[src/rtl/imem_fetch_ctrl.sv]
// imem_fetch_ctrl: instruction-memory fetch controller with flush squashing
//   clk, rst            : clock, synchronous active-high reset
//   pc_curr, instr_en   : PC to fetch and fetch request from IF
//   flush               : redirect; squashes any in-flight fetch
//   mem_req, mem_addr   : request valid and registered address to memory
//   mem_gnt             : memory accepted the request
//   mem_rvalid/rdata    : memory response
//   instruction         : registered fetched word (NOP after reset/flush)
//   instr_valid         : instruction is new this cycle
//   fetch_stall         : hold the PC
module imem_fetch_ctrl #(
    parameter int ADDR_W = 32,
    parameter int DATA_W = 32,
    parameter logic [DATA_W-1:0] NOP_INSTR = {DATA_W{1'b0}}
) (
    input  logic              clk,
    input  logic              rst,
    input  logic [ADDR_W-1:0] pc_curr,
    input  logic              instr_en,
    input  logic              flush,
    output logic              mem_req,
    output logic [ADDR_W-1:0] mem_addr,
    input  logic              mem_gnt,
    input  logic              mem_rvalid,
    input  logic [DATA_W-1:0] mem_rdata,
    output logic [DATA_W-1:0] instruction,
    output logic              instr_valid,
    output logic              fetch_stall
);
    localparam logic [2:0] IDLE  = 3'd0;
    localparam logic [2:0] REQ   = 3'd1;
    localparam logic [2:0] WAIT  = 3'd2;
    localparam logic [2:0] RESP  = 3'd3;
    localparam logic [2:0] DRAIN = 3'd4;
    logic [2:0]        state_q, state_d;
    logic [ADDR_W-1:0] addr_q;
    logic [DATA_W-1:0] instr_q;
    always_comb begin
        state_d = IDLE;
        case (state_q)
            IDLE:    state_d = (instr_en && !flush) ? REQ : IDLE;
            // a granted request still owes a response, so a flush then must drain it
            REQ:     state_d = mem_gnt ? (flush ? DRAIN : WAIT) : (flush ? IDLE : REQ);
            WAIT:    state_d = mem_rvalid ? (flush ? IDLE : RESP) : (flush ? DRAIN : WAIT);
            RESP:    state_d = IDLE;
            DRAIN:   state_d = mem_rvalid ? IDLE : DRAIN;
            default: state_d = IDLE;
        endcase
    end
    always_ff @(posedge clk) begin
        if (rst) begin
            state_q <= IDLE;
            addr_q  <= '0;
            instr_q <= NOP_INSTR;
        end else begin
            state_q <= state_d;
            if (state_q == IDLE && instr_en && !flush)
                addr_q <= pc_curr;
            if (flush)
                instr_q <= NOP_INSTR;
            else if (state_q == WAIT && mem_rvalid)
                instr_q <= mem_rdata;
        end
    end
    assign mem_req     = (state_q == REQ);
    assign mem_addr    = addr_q;
    assign instruction = instr_q;
    assign instr_valid = (state_q == RESP) && !flush;
    assign fetch_stall = (state_q == IDLE) ? instr_en : (state_q != RESP);
endmodule

[config.mk]
export PLATFORM = ihp-sg13g2
export DESIGN_NAME = imem_fetch_ctrl
export DESIGN_NICKNAME = d
export VERILOG_FILES = /design/src/rtl/imem_fetch_ctrl.sv
export SDC_FILE = /design/constraint.sdc
export NUM_CORES = 1
export LEC_CHECK = 0
export ABC_AREA = 1
export BUFFER_PORTS_ARGS = -buffer_cell sg13g2_buf_2
export CORE_MARGIN = 20
export CORE_UTILIZATION = 50
export CTS_CLUSTER_DIAMETER = 80
export DETAILED_ROUTE_END_ITERATION = 6
export GPL_ROUTABILITY_DRIVEN = 1
export MAX_ROUTING_LAYER = Metal4
export PLACE_DENSITY = 0.81
export SYNTH_ARGS = -nofsm -noshare
export SYNTH_HDL_FRONTEND = slang
export SYNTH_SLANG_ARGS = --single-unit
[constraint.sdc]
create_clock -name clk -period 1.1 [get_ports clk]
set_clock_uncertainty 0.05 [all_clocks]
set_input_delay 0 -clock clk [delete_from_list [all_inputs] [get_ports clk]]
set_output_delay 0 -clock clk [all_outputs]
set_load 0.02 [all_outputs]
==> results of run 1 <==
placed cells by master (no fill, tap or decap), types with 33 or more instances in the layout:
| cell type | count |
|---|---|
| buf_2 | 150 |
| inv_1 | 81 |
| nor2_1 | 73 |
| nand2_1 | 71 |
| dlygate4sd3_1 | 69 |
| tiehi | 67 |
| dfrbpq_1 | 64 |
| buf_1 | 35 |
| nand4_1 | 33 |
| nor2b_1 | 33 |
flip-flops by register name, indices dropped and copies added, names as in the netlist:
name and flops:
instruction 32, mem_addr 32, state_q 3
kinds of logic (layout without fill, tap and decap cells):
logic type	count (synthesis)	after routing	synth area share, %
AND/OR/NAND/NOR	221	221	29.7
buffers and inverters	97	360	11.4
AO/OA/AOI/OAI	33	33	4.91
other	1	67	0.119
flip-flops	67	67	53.8
stage by stage:
| step | std cells | utilization, % | setup TNS, ps |
|---|---|---|---|
| 2_1_floorplan | 485 | - | 0 |
| 3_3_place_gp | 640 | 67.5 | 0 |
| 3_5_place_dp | 641 | 67.6 | -115 |
| 4_1_cts | 741 | 81.4 | 0 |
| 5_1_grt | 748 | 82.4 | -29.3 |
| 6_report | 748 | 82.4 | 0 |
how the worst max path moves through the flow:
| stage | startpoint | endpoint | cells after the start |
|---|---|---|---|
| 3_5_place_dp | state_q[1]$_SDFF_PP0_ | instruction[21]$_SDFFE_PP0P_ | 8 |
| 6_report | state_q[0]$_SDFF_PP0_ | fetch_stall | 5 |
| 5_1_grt | state_q[0]$_SDFF_PP0_ | fetch_stall | 5 |
| 4_1_cts | state_q[2]$_SDFF_PP0_ | fetch_stall | 5 |
| 2_1_floorplan | state_q[0]$_SDFF_PP0_ | state_q[0]$_SDFF_PP0_ | 5 |
| 3_3_place_gp | state_q[1]$_SDFF_PP0_ | mem_addr[29]$_SDFFE_PP0P_ | 5 |
worst max-delay path, cell delays in order (launching register included):
cell and delay [ps]:
dfrbpq_2 210, nor3_2 120, buf_2 120, nand2_2 50, o21ai_1 60, buf_2 130
what timing repair did:
item / 4_1_cts / 5_1_grt
endpoints found under the hold margin: 67 / 0
resized for setup: 6 / 16
pin swaps: 1 / 3
endpoints found under the setup margin: 11 / 60
hold buffers: 69 / 0
setup buffers: 1 / 7
area by class of cell:
class / count / area (sq um) / share of cell area (%)
Tie cell: 67 / 486 / 5.07
Multi-Input combinational cell: 254 / 2130 / 22.2
Timing Repair Buffer: 260 / 2840 / 29.6
Clock inverter: 13 / 70.8 / 0.738
Clock buffer: 17 / 392 / 4.09
Sequential cell: 67 / 3290 / 34.3
Inverter: 70 / 385 / 4.01
metal layers:
metal   share of wire [%]  global-route usage, %  routed length [microns]
Metal5                  0                      -                        0
Metal4                4.8                  0.973                      808
Metal3                 40                   14.3                     6760
Metal2                 55                   27.9                     9290
report_power, final:
group	total, mW	switching [mW]	internal, mW
clock network	1.84	0.711	1.13
logic	0.700	0.338	0.363
registers	3.43	0.0285	3.40
total	5.97	1.08	4.90
==> results.py, run 1 <==
metrics = {
    "sta": {
        "setup_ws_ps": 41.4,
        "rsz0062_at_grt": "yes",
        "period_needed_ps": 1060,
        "worstMarginPinSlew_ps": 352,
        "max_slew_margin_pct": 85.9,
        "whs_ps": 188,
        "setup_viol": 0,
        "fanout_violations": 1,
        "drv_slew": 0,
        "fmax_mhz": 945,
        "period_share_pct": 96.2,
        "hold_violations": 0,
    },
    "synthesis": {
        "yosysTopAreaCell": "dfrbpq_1",
        "synth_seq_cells": 67,
        "avgSynthCellArea_sq_um": 14.6,
        "seq_area_frac_synth_pct": 53.8,
        "synthTopCellsByArea": "dfrbpq_1 54%, nand2_1 8.7%, nor2_1 8.7%",
        "ys_top_cells_by_count": "73 x nand2_1, 73 x nor2_1, 68 x inv_1",
        "ys_warn_count": 1,
        "synthFlopType": "dfrbpq_1",
        "synth_area_sq_um": 6100,
        "synth.distinct_cells": 18,
        "synth_cells": 419,
        "netlist.area_leader.share_pct": 53.8,
    },
    "min_path": {
        "holdCritStartpoint": "mem_rdata[26]",
        "min_path_type": "primary input to flop",
        "min_to": "instruction[26]$_SDFFE_PP0P_",
        "whs_path_depth": 4,
    },
    "detailed_routing": {
        "dr.pass1.iters": 4,
        "wire_per_inst_microns": 22.5,
        "drc": 0,
        "wl_mm": 16.9,
        "vias_per_cell": 4.94,
        "drtIter0Drc": 232,
        "ant_nets": 0,
        "vias": 3692,
    },
    "worst_setup_path": {
        "crit-reg2reg-launch": "state_q[0]$_SDFF_PP0_",
        "worstSetupPathType": "flop to primary output",
        "r2r_end": "mem_addr[30]$_SDFFE_PP0P_",
        "r2r_setup_slack_ps": 40,
        "startpoint_type": "flop",
        "rr_worst_depth": 6,
        "crit_fanout": 5,
        "cp-end-kind": "primary output",
        "cp.arrival_ps": 1010,
        "crit_required_ps": 1050,
    },
    "layout": {
        "nNetsFinal": 807,
        "n_antenna_cell": 0,
        "layout.filler_cells": 440,
        "fin_area_sq_um": 9590,
        "drive_gt1_share_pct": 24.5,
        "area_growth_pct": 57.1,
    },
    "global_routing": {
        "grt-ovfl-total": 0,
        "antenna_found_initial": 0,
        "grt_pass1_vias": 3784,
        "grt_pass1_wl_mm": 25.7,
        "grtUsageTotal_pct": 14.4,
        "grt_max_degree": 17,
    },
    "clock_tree": {
        "cts_tree": "built",
        "clk_latency_ps": 330,
        "numCtsBuffers": 17,
        "clockRootBuffer": "buf_4",
        "htreeDepth": 4,
        "max-clock-path-buffers": 2,
        "clk_pin_slew_ps": 30,
        "clock-sinks": 67,
    },
    "placement": {
        "placed_cell_area_sq_um": 7860,
        "dp_slack_ps": -31.8,
        "io_buffers": 136,
        "gp_congestion": 0.719,
        "dp_hpwl_mm": 11.2,
    },
    "outcome": {
        "violations": "fanout limit",
        "status": "complete, but fails checks",
    },
    "die": {
        "die_h_microns": 150,
        "num_rows": 28,
        "die_area_sq_um": 22600,
        "core_sq_um": 11600,
        "start_util_pct": 52.4,
        "tap_cells": 0,
        "top_level_ports": 137,
        "die-width_microns": 150,
    },
    "pwr": {
        "powerDensity_nw_per_um2": 623,
        "peakVddDrop_v": 0.00770,
        "static-leakage-power_nw": 213,
        "power_mw": 5.97,
    },
    "flow_run": {
        "maxCapViolations": 0,
    },
}
No activity file was read; power rests on OpenSTA's default activity.
==> run 2, diff against run 1 <==
Settings changed: ABC_AREA 1 to unset, PLACE_DENSITY 0.81 to 0.82.
==> results.py, run 2 <==
metrics = {
    "clock_tree": {
        "clockRootBuffer": "buf_4",
        "numCtsBuffers": 17,
        "htreeDepth": 4,
        "clk_pin_slew_ps": 30,
        "max-clock-path-buffers": 2,
        "clk_latency_ps": 330,
        "clock-sinks": 67,
        "cts_tree": "built",
    },
    "sta": {
        "finalSetupTns_ps": 0,
        "fmax_mhz": 920,
        "fanout_violations": 1,
        "worstMarginPinSlew_ps": 272,
        "hold_violations": 0,
        "period_share_pct": 98.8,
        "period_needed_ps": 1090,
        "drv_slew": 0,
        "setup_viol": 0,
        "max_slew_margin_pct": 89.2,
    },
    "global_routing": {
        "antenna_found_initial": 0,
        "grt_pass1_vias": 3284,
        "grt_max_degree": 17,
        "grtUsageTotal_pct": 14.4,
        "grt-ovfl-total": 0,
        "grt_pass1_wl_mm": 24.3,
    },
    "synthesis": {
        "yosysMostFrequentCell": "nand2_1",
        "synthFlopType": "dfrbpq_1",
        "synth.distinct_cells": 26,
        "synthTopCellsByArea": "dfrbpq_1 58%, nand2_1 13%, a21oi_2 7.6%",
        "netlist.area_leader.share_pct": 57.5,
        "seq_area_frac_synth_pct": 57.5,
        "synthXorXnorAreaFrac_pct": 0,
        "ys_warn_count": 1,
        "avgSynthCellArea_sq_um": 18.1,
        "synth_seq_cells": 67,
        "yosys.area_share.simple_pct": 21.8,
        "synth_area_sq_um": 5710,
        "synth.area.mux_share_pct": 0,
        "synth_cells": 316,
        "synth_comb_area_leader": "simple AND/OR/NAND/NOR gates",
        "synth_compound_area_share_pct": 14.5,
        "yosysTopAreaCell": "dfrbpq_1",
        "ys_top_cells_by_count": "99 x nand2_1, 67 x dfrbpq_1, 35 x a21oi_1",
    },
    "die": {
        "die_h_microns": 147,
        "die_area_sq_um": 21600,
        "core_sq_um": 10900,
        "top_level_ports": 137,
        "start_util_pct": 52.5,
        "num_rows": 27,
        "die-width_microns": 147,
        "tap_cells": 0,
    },
    "layout": {
        "final_cell_mix": "147 x buf_2, 99 x nand2_1, 69 x dlygate4sd3_1",
        "n_antenna_cell": 0,
        "nNetsFinal": 691,
        "drive_gt1_share_pct": 37.5,
        "final_common_cell": "buf_2",
        "area_growth_pct": 59.1,
    },
    "worst_setup_path": {
        "startpoint_type": "flop",
        "worstSetupPathType": "flop to primary output",
        "crit_fanout": 5,
        "cp.arrival_ps": 1040,
        "crit_required_ps": 1050,
        "cp-end-kind": "primary output",
    },
    "detailed_routing": {
        "vias_per_cell": 5.22,
        "vias": 3297,
        "wl_metal2_mm": 9.30,
        "ant_nets": 0,
        "wire_per_inst_microns": 26.0,
        "drc": 0,
        "drtIter0Drc": 208,
        "top_layer_used": "Metal4",
        "dr.pass1.iters": 4,
        "wl_mm": 16.5,
        "wl_metal3_mm": 6.43,
        "dr_wl_metal4_microns": 716,
    },
    "pwr": {
        "powerDensity_nw_per_um2": 634,
        "power_mw": 5.75,
        "peakVddDrop_v": 0.0143,
        "static-leakage-power_nw": 193,
    },
    "placement": {
        "dp_hpwl_mm": 10.9,
        "io_buffers": 136,
        "gp_congestion": 0.731,
    },
    "min_path": {
        "min_path_type": "primary input to flop",
    },
    "outcome": {
        "status": "complete, but fails checks",
        "violations": "fanout limit",
    },
    "flow_run": {
        "maxCapViolations": 0,
    },
}
==> run 2: metrics by stage <==
stage	worst slack [ps]	hold slack, ps	cell area (sq um)	std cells	utilization, %
detailed placement	73.1	121	7440	533	68.4
floorplan	65.6	8.86	6190	382	-
finish	13.2	154	9080	632	83.5
global placement	104	118	7440	533	68.4
global route	-49.6	142	9080	632	83.5
CTS	11.0	143	9030	632	83.1
==> run 2: worst max-delay path: stages, from the launching register on <==
cell and delay, ps:
dfrbpq_1 220, buf_2 140, nand2_1 80, nor3_1 120, buf_2 150
==> run 2: final timing paths <==
path                                   from                            to  slack (ps)  cells past startpoint
setup / recovery      state_q[1]$_SDFF_PP0_                   instr_valid          10                      4
hold / removal                        flush         state_q[0]$_SDFF_PP0_         150                      3
setup reg to reg      state_q[1]$_SDFF_PP0_  instruction[22]$_SDFFE_PP0P_          20                      6
hold reg to reg   mem_addr[15]$_SDFFE_PP0P_     mem_addr[15]$_SDFFE_PP0P_         250                      2
==> run 2: final cells by class <==
type                       instances  area, sq um
tie                               67          486
clock inverter                    13         70.8
multi-input combinational        220         2080
timing repair buffer             245         2740
sequential                        67         3290
clock buffer                      17          392
inverter                           3         18.1
fill                             390         1800
==> run 2: per-layer routing <==
| layer | GRT usage, % | vias to the layer above |
|---|---|---|
| Metal1 | - | 1638 |
| Metal5 | - | - |
| Metal3 | 13.7 | 123 |
| Metal4 | 0.150 | 0 |
| Metal2 | 29.7 | 1536 |
==> run 2: power breakdown <==
group	switching (mW)	internal (mW)
clock network	0.706	1.13
logic	0.246	0.282
registers	0.0221	3.37
total	0.974	4.78
==> run 2: repair_timing <==
action                     CTS  global route
hold endpoints to repair    67             0
setup buffers                0             0
gates resized for setup      1            11
hold buffers                69             0
setup endpoints to repair    1            28
pin swaps                    0             0
==> run 2: kinds of logic (layout without fill, tap and decap cells) <==
family,after synthesis,in the layout
AO/OA/AOI/OAI,71,71
buffers and inverters,28,278
flip-flops,67,67
other,1,67
AND/OR/NAND/NOR,149,149
==> run 3, diff against run 2 <==
Settings changed: CTS_BUF_LIST set to sg13g2_buf_8, GPL_TIMING_DRIVEN set to 0.
==> results.py, run 3 (synthesis gave the netlist of run 2 again) <==
metrics = {
    "outcome": {
        "status": "complete, but fails checks",
        "violations": "fanout limit, setup timing",
    },
    "die": {
        "core_sq_um": 10900,
        "tap_cells": 0,
        "start_util_pct": 52.5,
        "die_h_microns": 147,
        "die-width_microns": 147,
        "die_area_sq_um": 21600,
        "num_rows": 27,
        "top_level_ports": 137,
    },
    "global_routing": {
        "grt_max_degree": 17,
        "grtUsageTotal_pct": 14.3,
        "use_metal3_pct": 14.2,
        "grt_pass1_vias": 3469,
        "metal2_usage_pct": 28.8,
        "antenna_found_initial": 0,
        "grt-ovfl-total": 0,
        "grt_pass1_wl_mm": 24.4,
        "use_metal4_pct": 0.0430,
        "grt_busiest_layer": "Metal2",
    },
    "pwr": {
        "switchingPower_mw": 1.07,
        "static-leakage-power_nw": 186,
        "switching_share_pct": 17.9,
        "seqPwrFrac_pct": 57.1,
        "clockPowerShare_pct": 32.2,
        "power_mw": 5.94,
        "peakVddDrop_v": 0.0164,
        "intPower_mw": 4.88,
        "powerDensity_nw_per_um2": 610,
        "power_frac_comb_pct": 10.7,
    },
    "detailed_routing": {
        "ant_nets": 0,
        "drc": 0,
        "wire_per_inst_microns": 27.5,
        "drtIter0Drc": 268,
        "wl_mm": 17.7,
        "dr.pass1.iters": 4,
        "vias_per_cell": 5.26,
        "vias": 3388,
    },
    "worst_setup_path": {
        "crit-reg2reg-launch": "state_q[1]$_SDFF_PP0_",
        "r2r_setup_slack_ps": -20,
        "startpoint_type": "primary input",
        "r2r_end": "mem_addr[30]$_SDFFE_PP0P_",
        "cp-end-kind": "flop",
        "crit_required_ps": 1140,
        "cp-startpoint": "flush",
        "cp.arrival_ps": 1160,
        "critical_path.endpoint": "mem_addr[30]$_SDFFE_PP0P_",
        "crit_fanout": 8,
        "rr_worst_depth": 8,
        "worstSetupPathType": "primary input to flop",
    },
    "sta": {
        "period_needed_ps": 1120,
        "setup_viol": 4,
        "setup_ws_ps": -21.1,
        "max_slew_margin_pct": 90.8,
        "fanout_violations": 1,
        "fmax_mhz": 892,
        "finalSetupTns_ps": -44.3,
        "worstMarginPinSlew_ps": 232,
        "drv_slew": 0,
        "rsz0062_at_grt": "yes",
        "period_share_pct": 102,
        "hold_violations": 0,
    },
    "layout": {
        "final_cell_mix": "152 x buf_2, 77 x nand2_1, 68 x dlygate4sd3_1",
        "fin_area_sq_um": 9750,
        "layout.filler_cells": 279,
        "fin_cells": 644,
        "drive_gt1_share_pct": 45.5,
        "n_antenna_cell": 0,
        "nNetsFinal": 703,
        "area_growth_pct": 70.8,
        "final_common_cell": "buf_2",
    },
    "clock_tree": {
        "numCtsBuffers": 17,
        "clk_latency_ps": 230,
        "max-clock-path-buffers": 2,
        "htreeDepth": 4,
        "clock-sinks": 67,
        "clockRootBuffer": "buf_8",
        "cts_tree": "built",
        "clk_pin_slew_ps": 30,
    },
    "placement": {
        "io_buffers": 135,
        "dp_hpwl_mm": 10.5,
        "placed_cell_area_sq_um": 7560,
        "dp_cells": 538,
        "dp_slack_ps": -432,
        "gp_congestion": 0.725,
    },
    "min_path": {
        "min_path_type": "primary input to flop",
    },
    "flow_run": {
        "maxCapViolations": 0,
    },
}
==> run 3: cell count changes in the layout (fill, tap and decap cells not counted), moves of 5 or more <==
| cell | delta |
|---|---|
| nand2_1 | -22 |
| nand2_2 | +22 |
| a21oi_1 | -15 |
| a21oi_2 | +15 |
| buf_16 | +9 |
| buf_1 | -6 |
| buf_2 | +5 |
| buf_8 | +5 |
==> run 3: worst min path at each step <==
stage / from / to / depth (start not counted)
after floorplan: flush / instr_valid / 1
after global placement: mem_rdata[2] / instruction[2]$_SDFFE_PP0P_ / 3
after detailed placement: rst / mem_addr[13]$_SDFFE_PP0P_ / 2
after CTS: instr_en / state_q[0]$_SDFF_PP0_ / 5
after global routing: instr_en / state_q[0]$_SDFF_PP0_ / 5
final: instr_en / state_q[0]$_SDFF_PP0_ / 5
==> run 3: worst max-delay path, stage by stage <==
cell	delay [ps]
dlygate4sd3_1	370
buf_2	110
nor2_1	120
and3_1	170
buf_8	100
buf_16	80
buf_16	70
nand2_2	50
a21oi_1	90
==> run 3: metal layers <==
layer	wire length, microns	vias to the layer above
Metal1	-	1661
Metal2	10100	1595
Metal4	836	0
Metal3	6840	132
Metal5	0	-
==> run 3: power by group through the flow <==
stage          Clock (mW)  Combinational [mW]  Sequential (mW)
6_report             1.91               0.635             3.40
5_1_grt              2.03               0.672             3.40
4_1_cts              1.90               0.540             3.39
3_5_place_dp            0               0.361             3.42
3_3_place_gp            0               0.339             3.42
2_1_floorplan           0               0.150             3.45
==> run 3: repair_timing <==
action,in CTS,in global routing
resized for setup,38,51
endpoints found under the setup margin,65,52
setup buffers,5,5
pin swaps,4,11
hold buffers,68,0
endpoints found under the hold margin,67,0
==> run 3: final cells by class <==
| cell class | count | area (sq um) | area share [%] |
|---|---|---|---|
| flip-flops and latches | 67 | 3290 | 33.7 |
| repair buffers | 234 | 2870 | 29.4 |
| multi-input cells | 220 | 2240 | 23.0 |
| tie cells | 67 | 486 | 4.99 |
| clock buffers | 17 | 401 | 4.11 |
| plain buffers | 23 | 377 | 3.87 |
| clock inverters | 13 | 70.8 | 0.726 |
| inverters | 3 | 18.1 | 0.186 |
==> run 3: metrics by stage <==
step | hold slack, ps | utilization, %
2_1_floorplan | 8.86 | -
4_1_cts | 28.2 | 86.0
3_5_place_dp | 74.5 | 69.5
5_1_grt | 59.3 | 89.6
6_report | 53.2 | 89.6
3_3_place_gp | 117 | 68.1
